===== src/rtl/msi_l1_ctrl.sv =====
// msi_l1_ctrl -- fully-associative L1 cache controller with MSI coherence.
//
// Line states: I=01, S=10, M=11 (00 never stored).
// Controller FSM: IDLE -> (RESP | WB | MISS); WB -> MISS -> WAIT -> RESP -> IDLE.
//
// Ports
//   Clock, Resetn          : rising-edge clock, synchronous active-low reset
//   ReqValid/ReqReady      : processor request handshake
//   ReqWrite/ReqAddr/ReqData: request kind (1=write), address, write data
//   RespValid/RespHit/RespData : one-cycle processor response
//   DirValid/DirReady      : directory request handshake
//   DirType/DirAddr/DirData: 01 ReadMiss, 10 WriteMiss, 11 WriteBack
//   FillValid/FillData     : directory fill, honoured only in WAIT
//   SnpValid/SnpType/SnpAddr : snoop (01 Inv, 10 Fetch, 11 FetchInv)
//   SnpAck/SnpHit/SnpData  : one-cycle snoop response
module msi_l1_ctrl #(
  parameter int LINES = 4,
  parameter int AW    = 4,
  parameter int DW    = 4
) (
  input  logic          Clock,
  input  logic          Resetn,
  input  logic          ReqValid,
  output logic          ReqReady,
  input  logic          ReqWrite,
  input  logic [AW-1:0] ReqAddr,
  input  logic [DW-1:0] ReqData,
  output logic          RespValid,
  output logic          RespHit,
  output logic [DW-1:0] RespData,
  output logic          DirValid,
  input  logic          DirReady,
  output logic [1:0]    DirType,
  output logic [AW-1:0] DirAddr,
  output logic [DW-1:0] DirData,
  input  logic          FillValid,
  input  logic [DW-1:0] FillData,
  input  logic          SnpValid,
  input  logic [1:0]    SnpType,
  input  logic [AW-1:0] SnpAddr,
  output logic          SnpAck,
  output logic          SnpHit,
  output logic [DW-1:0] SnpData
);

  localparam int IW = (LINES > 1) ? $clog2(LINES) : 1;

  localparam logic [1:0] ST_I = 2'b01;
  localparam logic [1:0] ST_S = 2'b10;
  localparam logic [1:0] ST_M = 2'b11;

  typedef enum logic [2:0] {IDLE, WB, MISS, WAIT, RESP} state_t;

  state_t          state_q, state_nxt;
  logic [AW-1:0]   tag_q  [LINES];
  logic [DW-1:0]   data_q [LINES];
  logic [1:0]      st_q   [LINES];
  logic [IW-1:0]   vptr_q;
  logic [IW-1:0]   victim_q;
  logic            req_write_q;
  logic [AW-1:0]   req_addr_q;
  logic [DW-1:0]   req_data_q;
  logic            resp_hit_q;
  logic [DW-1:0]   resp_data_q;
  logic            snp_ack_q;
  logic            snp_hit_q;
  logic [DW-1:0]   snp_data_q;
  // run_q holds ReqReady low for the first cycle after reset release
  logic            run_q;
  // dir_gap_q forces a DirValid-low cycle between WriteBack and the miss request
  logic            dir_gap_q;

  logic            accept;
  logic            dir_fire;
  logic            snp_ok;
  logic            fill_ok;
  logic            req_hit;
  logic [IW-1:0]   req_idx;
  logic            snp_match;
  logic [IW-1:0]   snp_idx;
  logic            inv_tag_found;
  logic [IW-1:0]   inv_tag_idx;
  logic            inv_found;
  logic [IW-1:0]   inv_idx;
  logic [IW-1:0]   victim_c;
  logic            use_vptr;

  // Tag lookups and victim choice; descending scan so the lowest index wins.
  always_comb begin
    req_hit       = 1'b0;
    req_idx       = '0;
    snp_match     = 1'b0;
    snp_idx       = '0;
    inv_tag_found = 1'b0;
    inv_tag_idx   = '0;
    inv_found     = 1'b0;
    inv_idx       = '0;
    for (int i = LINES - 1; i >= 0; i--) begin
      if (st_q[i] != ST_I && tag_q[i] == ReqAddr) begin
        req_hit = 1'b1;
        req_idx = IW'(i);
      end
      if (st_q[i] != ST_I && tag_q[i] == SnpAddr) begin
        snp_match = 1'b1;
        snp_idx   = IW'(i);
      end
      if (st_q[i] == ST_I && tag_q[i] == ReqAddr) begin
        inv_tag_found = 1'b1;
        inv_tag_idx   = IW'(i);
      end
      if (st_q[i] == ST_I) begin
        inv_found = 1'b1;
        inv_idx   = IW'(i);
      end
    end
    use_vptr = 1'b0;
    if (req_hit) begin
      victim_c = req_idx;
    end else if (inv_tag_found) begin
      victim_c = inv_tag_idx;
    end else if (inv_found) begin
      victim_c = inv_idx;
    end else begin
      victim_c = vptr_q;
      use_vptr = 1'b1;
    end
  end

  assign snp_ok  = SnpValid && !snp_ack_q &&
                   (state_q == IDLE || state_q == WAIT || state_q == RESP);
  assign fill_ok = (state_q == WAIT) && FillValid;

  assign SnpAck  = snp_ack_q;
  assign SnpHit  = snp_ack_q & snp_hit_q;
  assign SnpData = snp_data_q;

  always_comb begin
    state_nxt = state_q;
    ReqReady  = 1'b0;
    accept    = 1'b0;
    DirValid  = 1'b0;
    DirType   = 2'b00;
    DirAddr   = '0;
    DirData   = '0;
    dir_fire  = 1'b0;
    RespValid = 1'b0;
    RespHit   = 1'b0;
    RespData  = '0;

    ReqReady = run_q && (state_q == IDLE) && !SnpValid;
    accept   = ReqValid && ReqReady;

    if ((state_q == WB || state_q == MISS) && !dir_gap_q) begin
      DirValid = 1'b1;
      if (state_q == WB) begin
        DirType = 2'b11;
        DirAddr = tag_q[victim_q];
        DirData = data_q[victim_q];
      end else begin
        DirType = req_write_q ? 2'b10 : 2'b01;
        DirAddr = req_addr_q;
      end
    end
    dir_fire = DirValid && DirReady;

    if (state_q == RESP) begin
      RespValid = 1'b1;
      RespHit   = resp_hit_q;
      RespData  = resp_data_q;
    end

    case (state_q)
      IDLE: begin
        if (accept) begin
          if (req_hit && (!ReqWrite || st_q[req_idx] == ST_M)) begin
            state_nxt = RESP;
          end else if (!req_hit && st_q[victim_c] == ST_M) begin
            state_nxt = WB;
          end else begin
            state_nxt = MISS;
          end
        end
      end
      WB:      if (dir_fire) state_nxt = MISS;
      MISS:    if (dir_fire) state_nxt = WAIT;
      WAIT:    if (FillValid) state_nxt = RESP;
      RESP:    state_nxt = IDLE;
      default: state_nxt = IDLE;
    endcase
  end

  always_ff @(posedge Clock) begin
    if (!Resetn) begin
      state_q     <= IDLE;
      run_q       <= 1'b0;
      dir_gap_q   <= 1'b0;
      vptr_q      <= '0;
      victim_q    <= '0;
      req_write_q <= 1'b0;
      req_addr_q  <= '0;
      req_data_q  <= '0;
      resp_hit_q  <= 1'b0;
      resp_data_q <= '0;
      snp_ack_q   <= 1'b0;
      snp_hit_q   <= 1'b0;
      snp_data_q  <= '0;
      for (int i = 0; i < LINES; i++) begin
        tag_q[i]  <= '0;
        data_q[i] <= '0;
        st_q[i]   <= ST_I;
      end
    end else begin
      state_q    <= state_nxt;
      run_q      <= 1'b1;
      dir_gap_q  <= (state_q == WB) && dir_fire;
      snp_ack_q  <= 1'b0;
      snp_hit_q  <= 1'b0;
      snp_data_q <= '0;

      // Snoop sees pre-fill contents; a same-edge fill below overrides it.
      if (snp_ok) begin
        snp_ack_q <= 1'b1;
        snp_hit_q <= snp_match;
        if (snp_match) begin
          case (SnpType)
            2'b01: st_q[snp_idx] <= ST_I;
            2'b10: begin
              if (st_q[snp_idx] == ST_M) begin
                snp_data_q     <= data_q[snp_idx];
                st_q[snp_idx]  <= ST_S;
              end
            end
            2'b11: begin
              if (st_q[snp_idx] == ST_M) snp_data_q <= data_q[snp_idx];
              st_q[snp_idx] <= ST_I;
            end
            default: ;
          endcase
        end
      end

      if (accept) begin
        req_write_q <= ReqWrite;
        req_addr_q  <= ReqAddr;
        req_data_q  <= ReqData;
        victim_q    <= victim_c;
        if (use_vptr) vptr_q <= vptr_q + 1'b1;
        if (req_hit && !ReqWrite) begin
          resp_hit_q  <= 1'b1;
          resp_data_q <= data_q[req_idx];
        end else if (req_hit && st_q[req_idx] == ST_M) begin
          resp_hit_q      <= 1'b1;
          resp_data_q     <= ReqData;
          data_q[req_idx] <= ReqData;
        end
      end

      if ((state_q == WB) && dir_fire) st_q[victim_q] <= ST_I;

      if (fill_ok) begin
        tag_q[victim_q]  <= req_addr_q;
        data_q[victim_q] <= req_write_q ? req_data_q : FillData;
        st_q[victim_q]   <= req_write_q ? ST_M : ST_S;
        resp_data_q      <= req_write_q ? req_data_q : FillData;
        resp_hit_q       <= 1'b0;
      end
    end
  end

endmodule


===== config.mk =====
export PLATFORM = asap7
export DESIGN_NAME = msi_l1_ctrl
export DESIGN_NICKNAME = d
export VERILOG_FILES = /design/src/rtl/msi_l1_ctrl.sv
export SDC_FILE = /design/constraint.sdc
export NUM_CORES = 1
export LEC_CHECK = 0
export ABC_CLOCK_PERIOD_IN_PS = 600
export BUFFER_PORTS_ARGS = -buffer_cell BUFx2_ASAP7_75t_R
export CORE_MARGIN = 1
export CORE_UTILIZATION = 30
export CORNER = WC
export CTS_CLUSTER_DIAMETER = 50
export DETAILED_ROUTE_END_ITERATION = 16
export PLACE_DENSITY = 0.51
export RECOVER_POWER = 25
export SYNTH_ARGS = -nofsm -noshare
export SYNTH_HDL_FRONTEND = slang
export SYNTH_SLANG_ARGS = --single-unit

===== constraint.sdc =====
# times in ps, capacitances in fF
create_clock -name Clock -period 600 [get_ports Clock]
set_clock_uncertainty 10 [all_clocks]
set_input_delay 0 -clock Clock [delete_from_list [all_inputs] [get_ports Clock]]
set_output_delay 0 -clock Clock [all_outputs]
set_load 1 [all_outputs]

==> results of run 1 <==
[state kept, by name, indices dropped and copies added, names as in the netlist, named ones only]
name         flops
req_write_q      1
tag_q           16
data_q          16
state_q          3
resp_hit_q       1
dir_gap_q        1
resp_data_q      4
req_addr_q       4
run_q            1
vptr_q           2
victim_q         2
SnpAck           1
SnpData          4
st_q             8
req_data_q       4
snp_hit_q        1
[synthesized netlist by cell type, drive strengths merged, types with 5 or more instances]
| cell type | number | share of area, % |
|---|---|---|
| AND4 | 10 | 1.4 |
| DFFHQN | 71 | 28 |
| AOI211 | 6 | 1.4 |
| AND3 | 40 | 4.7 |
| NOR2 | 26 | 3.0 |
| AND2 | 20 | 2.3 |
| OR2 | 19 | 2.2 |
| NAND2 | 67 | 7.8 |
| XNOR2 | 8 | 1.7 |
| OR3 | 36 | 4.2 |
| INV | 63 | 3.7 |
| OA21 | 25 | 3.4 |
| OAI21 | 14 | 2.2 |
| OA211 | 52 | 8.1 |
| NOR3 | 5 | 1.1 |
| OAI22 | 5 | 0.97 |
| AO32 | 7 | 1.1 |
| XOR2 | 22 | 4.7 |
| AO21 | 48 | 5.6 |
| BUF | 55 | 5.6 |
[layer usage]
layer	vias to the layer above	GRT usage, %	part of all wire, %
M1	2381	-	-
M2	3317	16.8	39
M3	287	16.3	52
M4	37	1.56	6.7
M5	2	1.48	1.8
M6	0	0	0.10
M7	-	0	0
[worst min-delay path by stage]
stage | start | endpoint | slack, ps | depth (start not counted)
2_1_floorplan | Resetn | run_q | -26 | 0
3_3_place_gp | DirReady | dir_gap_q | 37 | 2
3_5_place_dp | DirReady | dir_gap_q | 38 | 2
4_1_cts | ReqData[2] | req_data_q[2] | 1 | 4
5_1_grt | FillData[3] | resp_data_q[3] | 3 | 6
6_report | FillData[3] | resp_data_q[3] | 7 | 6
[metrics by stage]
| stage | worst slack, ps | std cells | hold WS, ps | power [uW] |
|---|---|---|---|---|
| 6_report | -0.369 | 846 | 6.66 | 348 |
| 5_1_grt | -12.3 | 846 | 2.54 | 359 |
| 4_1_cts | 0.399 | 842 | 1.10 | 349 |
| 3_3_place_gp | -1.12 | 786 | 36.9 | 236 |
| 3_5_place_dp | -6.07 | 786 | 37.7 | 236 |
| 2_1_floorplan | -1.55 | 634 | -26.0 | 221 |
[layout make-up]
| class | count | share of cell area (%) |
|---|---|---|
| Clock buffer | 15 | 3.01 |
| Clock inverter | 1 | 0.0837 |
| Inverter | 63 | 3.16 |
| Multi-Input combinational cell | 445 | 54.6 |
| Sequential cell | 71 | 23.8 |
| Tap cell | 116 | 3.88 |
| Timing Repair Buffer | 135 | 11.5 |
[placed cells by master, fill, tap and decap left out, types with 8 or more instances in the layout]
| cell type | netlist | final |
|---|---|---|
| BUFx4 | 0 | 9 |
| NOR2x1 | 26 | 26 |
| AND2x2 | 20 | 18 |
| AND3x1 | 40 | 38 |
| BUFx2 | 53 | 130 |
| OR2x2 | 19 | 19 |
| OA21x2 | 25 | 25 |
| XNOR2x2 | 8 | 8 |
| OR3x1 | 36 | 36 |
| NAND2x1 | 67 | 66 |
| AO21x1 | 48 | 48 |
| INVx1 | 63 | 63 |
| DFFHQNx1 | 71 | 70 |
| OA211x2 | 52 | 52 |
| XOR2x2 | 22 | 22 |
| OAI21x1 | 14 | 14 |
[critical path, stage by stage (launching register included)]
cell	delay, ps
DFFHQNx1	105
XNOR2x2	64
OR3x1	53
OR3x1	50
OA211x2	75
OR2x2	49
AO221x1	59
AND3x1	36
OA211x2	51
AOI211x1	22
[kinds of logic after synthesis]
group	count (synthesis)	share of synthesized area, %
AO/OA/AOI/OAI	181	28.1
XOR/XNOR	30	6.43
flip-flops	71	27.7
buffers and inverters	118	9.24
AND/OR/NAND/NOR	234	28.6
[power groups by stage]
stage | Clock, uW | Combinational, uW | Sequential, uW
after CTS | 113 | 106 | 130
after global routing | 116 | 112 | 130
final | 111 | 107 | 130
after global placement | 0 | 101 | 135
after detailed placement | 0 | 102 | 135
after floorplan | 0 | 92.6 | 128
[timing repair]
action	4_1_cts	5_1_grt
setup buffers	1	2
resized for setup	5	7
pin swaps	4	7
hold buffers	39	2
setup endpoints to repair	18	31
endpoints found under the hold margin	53	2
==> flow_metrics.env, run 1 <==
export IMPL_status="finished with violations"
export IMPL_violations="negative setup slack"
export IMPL_area_delta_synth_final_pct=16.4
export IMPL_p_leak_uw=1.18
export IMPL_cts_sinks=71
export IMPL_rsz0062_at_grt="true"
export IMPL_drv_cap=0
export IMPL_dieArea_sq_um=317
export IMPL_nNetsFinal=750
export IMPL_cts_htree_levels=3
export IMPL_crit_path_end_kind="flip-flop"
export IMPL_cts_inserted_buffers=9
export IMPL_grt_first_pass_wirelength_mm=3.00
export IMPL_grt_overflow=0
export IMPL_cts_clk_slew_worst_paths_ps=37
export IMPL_vdd_drop_max_uv=1420
export IMPL_vias=6024
export IMPL_synthCells=634
export IMPL_place_gp_congestion=0.573
export IMPL_fp_dieH_microns=17.8
export IMPL_setup_ws_ps=-0.369
export IMPL_first_pass_iters=4
export IMPL_r2r_start="tag_q[0][3]"
export IMPL_cp_data_arrival_time_ps=659
export IMPL_p_per_area_nw_per_um2=3990
export IMPL_p_int_uw=242
export IMPL_reg2regPathDepth=9
export IMPL_syn_avg_cell_area_sq_um=0.118
export IMPL_drive_above_1_share_pct=43.6
export IMPL_rows=58
export IMPL_dr_wl_m4_microns=133
export IMPL_ctsLongestPathBuffers=2
export IMPL_slew_violations=0
export IMPL_final_core_utilization_pct=35.4
export IMPL_setup_tns_ps=-0.369
export IMPL_finalSetupViolations=1
export IMPL_grt_pass1_vias=5554
export IMPL_placed_area_sq_um=80.9
export IMPL_pwr_share_comb_pct=30.7
export IMPL_wl_m2_microns=768
export IMPL_dpl_hpwl_mm=1.54
export IMPL_cp_max_fo=8
export IMPL_async_reset_ff_share_pct=0
export IMPL_io_buffers=48
export IMPL_swShare_pct=29.9
export IMPL_cp_start_kind="flip-flop"
export IMPL_crit_start="tag_q[0][3]"
export IMPL_antenna_cells=0
export IMPL_crit_type="flip-flop to flip-flop"
export IMPL_post_drt_wl_per_cell_microns=2.34
export IMPL_post_route_min_period_ps=600
export IMPL_max_slew_margin_rel_pct=25.5
export IMPL_reg2reg_setup_slack_ps=-0.4
export IMPL_grt_total_usage_pct=7.50
export IMPL_regArea_sq_um=20.7
export IMPL_hp_class="input pin to flip-flop"
export IMPL_ys_flop_type="DFFHQNx1"
export IMPL_seq_power_share_pct=37.4
export IMPL_finalHoldViolations=0
export IMPL_ios=49
export IMPL_start_util_pct=30.4
export IMPL_yosysUniqueCellTypes=34
export IMPL_wl_m3_mm=1.04
export IMPL_crit_required_ps=659
export IMPL_fin_crit_sh_pct=100
export IMPL_grt_max_degree=33
export IMPL_cts_tree="done"
export IMPL_synth_nets=659
export IMPL_final_area_sq_um=87.1
export IMPL_crit_end="st_q[0][0]"
export IMPL_drt_iter0_drc=103
export IMPL_worst_pin_slew_ps=238
export IMPL_fillers=1213
export IMPL_seq_area_frac_synth_pct=27.7
export IMPL_yosysWarnings=1
export IMPL_max_freq_mhz=1670
export IMPL_drt_total_wl_mm=1.98
export IMPL_r2r_end="st_q[0][0]"
export IMPL_drc=0
export IMPL_multi_input_area_sq_um=47.5
export IMPL_clk_latency_ps=94
export IMPL_switchingPower_uw=104
export IMPL_die_w_microns=17.8
export IMPL_yosys_register_bits=71
export IMPL_netlist_area_sq_um=74.8
export IMPL_viasPerCell=7.12
export IMPL_ant_nets=0
export IMPL_clockPowerShare_pct=31.9
export IMPL_coreArea_sq_um=246
export IMPL_cts_root_buf="BUFx4"
Note: power is estimated with default switching activity, not from simulation.
==> run 2, diff against run 1 <==
--- a/config.mk
+++ b/config.mk
@@ -6,7 +6,7 @@
 export NUM_CORES = 1
 export LEC_CHECK = 0
 export ABC_CLOCK_PERIOD_IN_PS = 600
-export BUFFER_PORTS_ARGS = -buffer_cell BUFx2_ASAP7_75t_R
+export BUFFER_PORTS_ARGS = -buffer_cell BUFx4_ASAP7_75t_R
 export CORE_MARGIN = 1
 export CORE_UTILIZATION = 30
 export CORNER = WC
==> run 2 against run 1 <==
The flow now finishes without violations. Clock-buffer cell count did not move. Die area unchanged. Sequential share of layout area down 0.18 points. Final area grew 0.77%. Non-clock buffer count stayed put. Clock power fell by 21%. Combinational power grew 4%. Critical endpoint is now st_q[0][1]. Utilization up 0.27 points. Via count up 0.13%.
==> flow_metrics.env, run 2 (same netlist as run 1, synthesis figures left out) <==
export IMPL_status="finished, final reports clean"
export IMPL_rsz0062_at_grt="true"
export IMPL_seq_power_share_pct=39.6
export IMPL_p_int_uw=224
export IMPL_dr_wl_m4_microns=119
export IMPL_rows=58
export IMPL_crit_required_ps=682
export IMPL_clk_latency_ps=95
export IMPL_switchingPower_uw=103
export IMPL_clockPowerShare_pct=26.6
export IMPL_area_delta_synth_final_pct=17.3
export IMPL_drc=0
export IMPL_vdd_drop_max_uv=1310
export IMPL_slew_violations=0
export IMPL_dieArea_sq_um=317
export IMPL_ant_nets=0
export IMPL_drt_total_wl_mm=1.97
export IMPL_ctsLongestPathBuffers=2
export IMPL_cts_tree="done"
export IMPL_hp_start="SnpType[1]"
export IMPL_coreArea_sq_um=246
export IMPL_grt_pass1_vias=5506
export IMPL_setup_tns_ps=0
export IMPL_vias=6032
export IMPL_p_leak_uw=1.22
export IMPL_fillers=1201
export IMPL_max_slew_margin_rel_pct=26.3
export IMPL_fp_dieH_microns=17.8
export IMPL_dpl_hpwl_mm=1.55
export IMPL_final_common_cell="BUFx2"
export IMPL_drt_iter0_drc=134
export IMPL_mostFrequentLayoutCells="BUFx2 (85), DFFHQNx1 (70), NAND2x1 (66)"
export IMPL_finalHoldViolations=0
export IMPL_cts_inserted_buffers=9
export IMPL_top_regs="data_q x16, tag_q x16, st_q x8"
export IMPL_fin_crit_sh_pct=99.1
export IMPL_wl_m3_mm=1.04
export IMPL_r2r_end="st_q[0][1]"
export IMPL_ios=49
export IMPL_hp_class="input pin to flip-flop"
export IMPL_grt_total_usage_pct=7.45
export IMPL_post_drt_wl_per_cell_microns=2.33
export IMPL_start_util_pct=30.4
export IMPL_io_buffers=48
export IMPL_grt_max_degree=50
export IMPL_reg2regPathDepth=9
export IMPL_reg2reg_setup_slack_ps=6
export IMPL_cp_start_kind="flip-flop"
export IMPL_max_freq_mhz=1680
export IMPL_hold_depth=4
export IMPL_wl_m2_microns=774
export IMPL_crit_type="flip-flop to flip-flop"
export IMPL_finalSetupViolations=0
export IMPL_crit_path_end_kind="flip-flop"
export IMPL_routed_top_layer="M5"
export IMPL_hold_slack_ps=2.24
export IMPL_first_pass_iters=4
export IMPL_place_gp_congestion=0.599
export IMPL_final_core_utilization_pct=35.7
export IMPL_antenna_cells=0
export IMPL_swShare_pct=31.3
export IMPL_die_w_microns=17.8
export IMPL_drive_above_1_share_pct=43.4
export IMPL_cts_sinks=71
export IMPL_grt_first_pass_wirelength_mm=2.95
export IMPL_cp_data_arrival_time_ps=676
export IMPL_worst_pin_slew_ps=236
export IMPL_grt_overflow=0
export IMPL_hold_path_end="SnpData[1]"
export IMPL_cp_max_fo=8
export IMPL_nNetsFinal=750
export IMPL_cts_root_buf="BUFx4"
export IMPL_cts_htree_levels=3
export IMPL_drv_cap=0
export IMPL_pwr_share_comb_pct=33.8
export IMPL_r2r_start="tag_q[0][3]"
export IMPL_post_route_min_period_ps=594
export IMPL_p_per_area_nw_per_um2=3740
export IMPL_viasPerCell=7.13
export IMPL_cts_clk_slew_worst_paths_ps=37
==> run 2: cell count changes in the layout (fill, tap and decap cells not counted) <==
cell    change
BUFx3       -2
BUFx2      -45
AO22x2      -1
AO22x1      +1
BUFx24      -2
BUFx4f      +1
BUFx4      +48
==> run 2: worst max path at each step <==
stage	startpoint	to	slack, ps	depth (start not counted)
after CTS	tag_q[0][3]	data_q[1][1]	0.5	9
after floorplan	tag_q[0][2]	st_q[0][1]	-2	10
after global routing	tag_q[0][3]	st_q[0][0]	-5	9
after detailed placement	tag_q[0][3]	data_q[1][3]	-10	9
final	tag_q[0][3]	st_q[0][1]	6	9
after global placement	tag_q[0][3]	data_q[1][1]	-13	9
==> run 2: area by class of cell <==
class	count	area, sq um	area share [%]
multi-input cells	445	47.5	54.2
well taps	116	3.38	3.86
repair buffers	135	11.4	12.9
flip-flops and latches	71	20.7	23.6
clock inverters	1	0.0729	0.0831
inverters	63	2.76	3.14
clock buffers	15	1.94	2.21
==> run 2: power by group through the flow <==
stage	Combinational, uW	Sequential [uW]	Clock, uW
2_1_floorplan	92.6	128	0
3_3_place_gp	107	134	0
3_5_place_dp	107	134	0
4_1_cts	111	130	88.5
5_1_grt	117	130	92.5
6_report	111	130	87.4
==> run 2: critical path, cell delays in order, from the launching register on <==
cell,delay [ps]
DFFHQNx1,106
XNOR2x2,65
OR3x1,50
OR3x1,48
OA211x2,76
OR2x2,49
AO221x1,59
AND3x1,35
OA211x2,49
OR3x1,45
==> run 2: per-stage QoR <==
| step | worst slack (ps) | std cells | total power (uW) | instance area [sq um] |
|---|---|---|---|---|
| detailed placement | -10.2 | 786 | 241 | 82.3 |
| CTS | 0.489 | 837 | 329 | 86.9 |
| finish | 5.65 | 846 | 328 | 87.7 |
| global route | -5.25 | 846 | 339 | 87.7 |
| global placement | -12.6 | 786 | 241 | 82.3 |
| floorplan | -1.55 | 634 | 221 | 74.9 |
==> run 2: repair_timing <==
action | in CTS | in global routing
setup buffers | 0 | 7
endpoints found under the hold margin | 48 | 3
hold buffers | 35 | 2
gates resized for setup | 1 | 8
pin swaps | 4 | 16
setup endpoints to repair | 14 | 25
==> run 2: routing by layer <==
| layer | up-vias | GRT usage (%) |
|---|---|---|
| M7 | - | 0 |
| M6 | 0 | 0 |
| M5 | 0 | 1.58 |
| M4 | 44 | 1.87 |
| M3 | 297 | 16.4 |
| M2 | 3310 | 16.1 |
| M1 | 2381 | - |
==> run 3, diff against run 2 <==
--- a/config.mk
+++ b/config.mk
@@ -14,6 +14,7 @@
 export DETAILED_ROUTE_END_ITERATION = 16
 export PLACE_DENSITY = 0.51
 export RECOVER_POWER = 25
+export REMOVE_ABC_BUFFERS = 1
 export SYNTH_ARGS = -nofsm -noshare
 export SYNTH_HDL_FRONTEND = slang
 export SYNTH_SLANG_ARGS = --single-unit
==> run 3 against run 2 <==
Final area increased by 0.13%. Sequential power hardly changed. Routed wire length down 1.1%. Utilization about the same. Sequential cell count is the same. Register-to-register slack hardly changed. Hold slack better by 4.2 ps. Critical path type unchanged. Largest cell class unchanged. Highest routed layer unchanged.
==> flow_metrics.env, run 3 (same netlist as run 1, synthesis figures left out) <==
export IMPL_finalHoldViolations=0
export IMPL_rsz0062_at_grt="true"
export IMPL_cts_htree_levels=3
export IMPL_vias=5976
export IMPL_r2r_end="st_q[0][0]"
export IMPL_grt_pass1_vias=5540
export IMPL_ios=49
export IMPL_hp_start="Resetn"
export IMPL_power_total_uw=340
export IMPL_cts_clk_slew_worst_paths_ps=37
export IMPL_drv_cap=0
export IMPL_slew_violations=0
export IMPL_cp_slowest_cell="DFFHQNx1"
export IMPL_fillers=1184
export IMPL_cts_inserted_buffers=9
export IMPL_fp_dieH_microns=17.8
export IMPL_grt_total_usage_pct=7.35
export IMPL_hold_slack_ps=6.40
export IMPL_dieArea_sq_um=317
export IMPL_rows=58
export IMPL_p_per_area_nw_per_um2=3870
export IMPL_hold_depth=3
export IMPL_reg2reg_setup_slack_ps=6
export IMPL_max_freq_mhz=1680
export IMPL_viasPerCell=7.08
export IMPL_hold_path_end="SnpAck"
export IMPL_place_gp_congestion=0.579
export IMPL_cts_sinks=71
export IMPL_crit_required_ps=657
export IMPL_start_util_pct=30.4
export IMPL_die_w_microns=17.8
export IMPL_coreArea_sq_um=246
export IMPL_final_common_cell="BUFx2"
export IMPL_antenna_cells=0
export IMPL_hp_class="input pin to flip-flop"
export IMPL_crit_path_end_kind="flip-flop"
export IMPL_grt_first_pass_wirelength_mm=2.93
export IMPL_reg2regPathDepth=10
export IMPL_fin_crit_sh_pct=99.0
export IMPL_ant_nets=0
export IMPL_drt_total_wl_mm=1.95
export IMPL_cp_cell_sequence="BUFx3 > XNOR2x2 > OR3x1 > OR2x2 > OA211x2 > OR2x2 > AO221x1 > AND3x1 > OA211x2 > AOI211x1"
export IMPL_post_drt_wl_per_cell_microns=2.31
export IMPL_setup_ws_ps=5.82
export IMPL_nNetsFinal=748
export IMPL_finalSetupViolations=0
export IMPL_cts_tree="done"
export IMPL_area_delta_synth_final_pct=17.4
export IMPL_grt_overflow=0
export IMPL_ctsLongestPathBuffers=2
export IMPL_dpl_hpwl_mm=1.53
export IMPL_top_regs="data_q x16, tag_q x16, st_q x8"
export IMPL_cp_data_arrival_time_ps=651
export IMPL_drt_iter0_drc=98
export IMPL_vdd_drop_max_uv=1260
export IMPL_final_cells=844
export IMPL_mostFrequentLayoutCells="BUFx2 (82), DFFHQNx1 (70), NAND2x1 (66)"
export IMPL_worst_pin_slew_ps=231
export IMPL_r2r_start="tag_q[1][2]"
export IMPL_p_leak_uw=1.23
export IMPL_crit_type="flip-flop to flip-flop"
export IMPL_cp_start_kind="flip-flop"
export IMPL_drc=0
export IMPL_drive_above_1_share_pct=43.0
export IMPL_setup_tns_ps=0
export IMPL_status="finished, final reports clean"
export IMPL_cp_slowest_stage_delay_ps=93
export IMPL_post_place_ws_ps=-8.27
export IMPL_max_slew_margin_rel_pct=27.9
export IMPL_first_pass_iters=3
export IMPL_io_buffers=48
export IMPL_cts_root_buf="BUFx4"
export IMPL_grt_max_degree=33
export IMPL_cp_max_fo=8
export IMPL_dpl_cell_count=787
export IMPL_post_route_min_period_ps=594
export IMPL_clk_latency_ps=95
-- run 3: metal layers --
metal  GRT usage (%)  vias to the layer above  wire [microns]
M1                 -                     2377               -
M2              16.5                     3255             792
M3              15.9                      309            1010
M4              1.59                       35             110
M5              1.48                        0              35
M6                 0                        0               0
M7                 0                        -               0
-- run 3: power by group --
group | leakage [uW] | switching [uW] | internal [uW] | total, uW
sequential | 0.187 | 9.56 | 120 | 130
combinational | 0.994 | 52.9 | 57.1 | 111
clock | 0.0446 | 42.0 | 57.6 | 99.7
-- run 3: through the flow --
step                      util [%]  cell area [sq um]
final                         35.7               87.9
after floorplan                  -               70.7
after CTS                     35.5               87.4
after global routing          35.7               87.9
after global placement        33.4               82.2
after detailed placement      33.4               82.2
-- run 3: area by class of cell --
cell class	count	area, sq um	share of cell area, %
clock buffer	14	2.19	2.49
clock inverter	2	0.175	0.199
inverter	63	2.76	3.14
multi-input combinational	445	47.5	54.0
sequential	71	20.7	23.6
tap	116	3.38	3.85
timing repair buffer	133	11.2	12.7
-- run 3: worst max-delay path by stage --
stage / from / endpoint / slack [ps] / cells past startpoint
4_1_cts: tag_q[0][3] / st_q[1][1] / 1 / 10
3_5_place_dp: tag_q[0][3] / data_q[1][3] / -8 / 9
3_3_place_gp: tag_q[0][3] / data_q[1][3] / -5 / 9
5_1_grt: tag_q[0][3] / st_q[0][0] / -10 / 9
2_1_floorplan: tag_q[2][3] / data_q[1][3] / -59 / 9
6_report: tag_q[1][2] / st_q[0][0] / 6 / 10
-- run 3: what timing repair did --
item / 4_1_cts / 5_1_grt
hold buffers: 36 / 1
pin swaps: 7 / 16
setup buffers: 2 / 2
setup endpoints to repair: 17 / 32
hold endpoints to repair: 48 / 1
gates resized for setup: 3 / 9
-- run 3: worst max-delay path, delay by kind of cell, from the launching register on --
kind / cells / cell delay (ps)
XOR/XNOR: 1 / 51
AO/OA/AOI/OAI: 4 / 206
buffers and inverters: 1 / 34
AND/OR/NAND/NOR: 4 / 172
flip-flops: 1 / 93
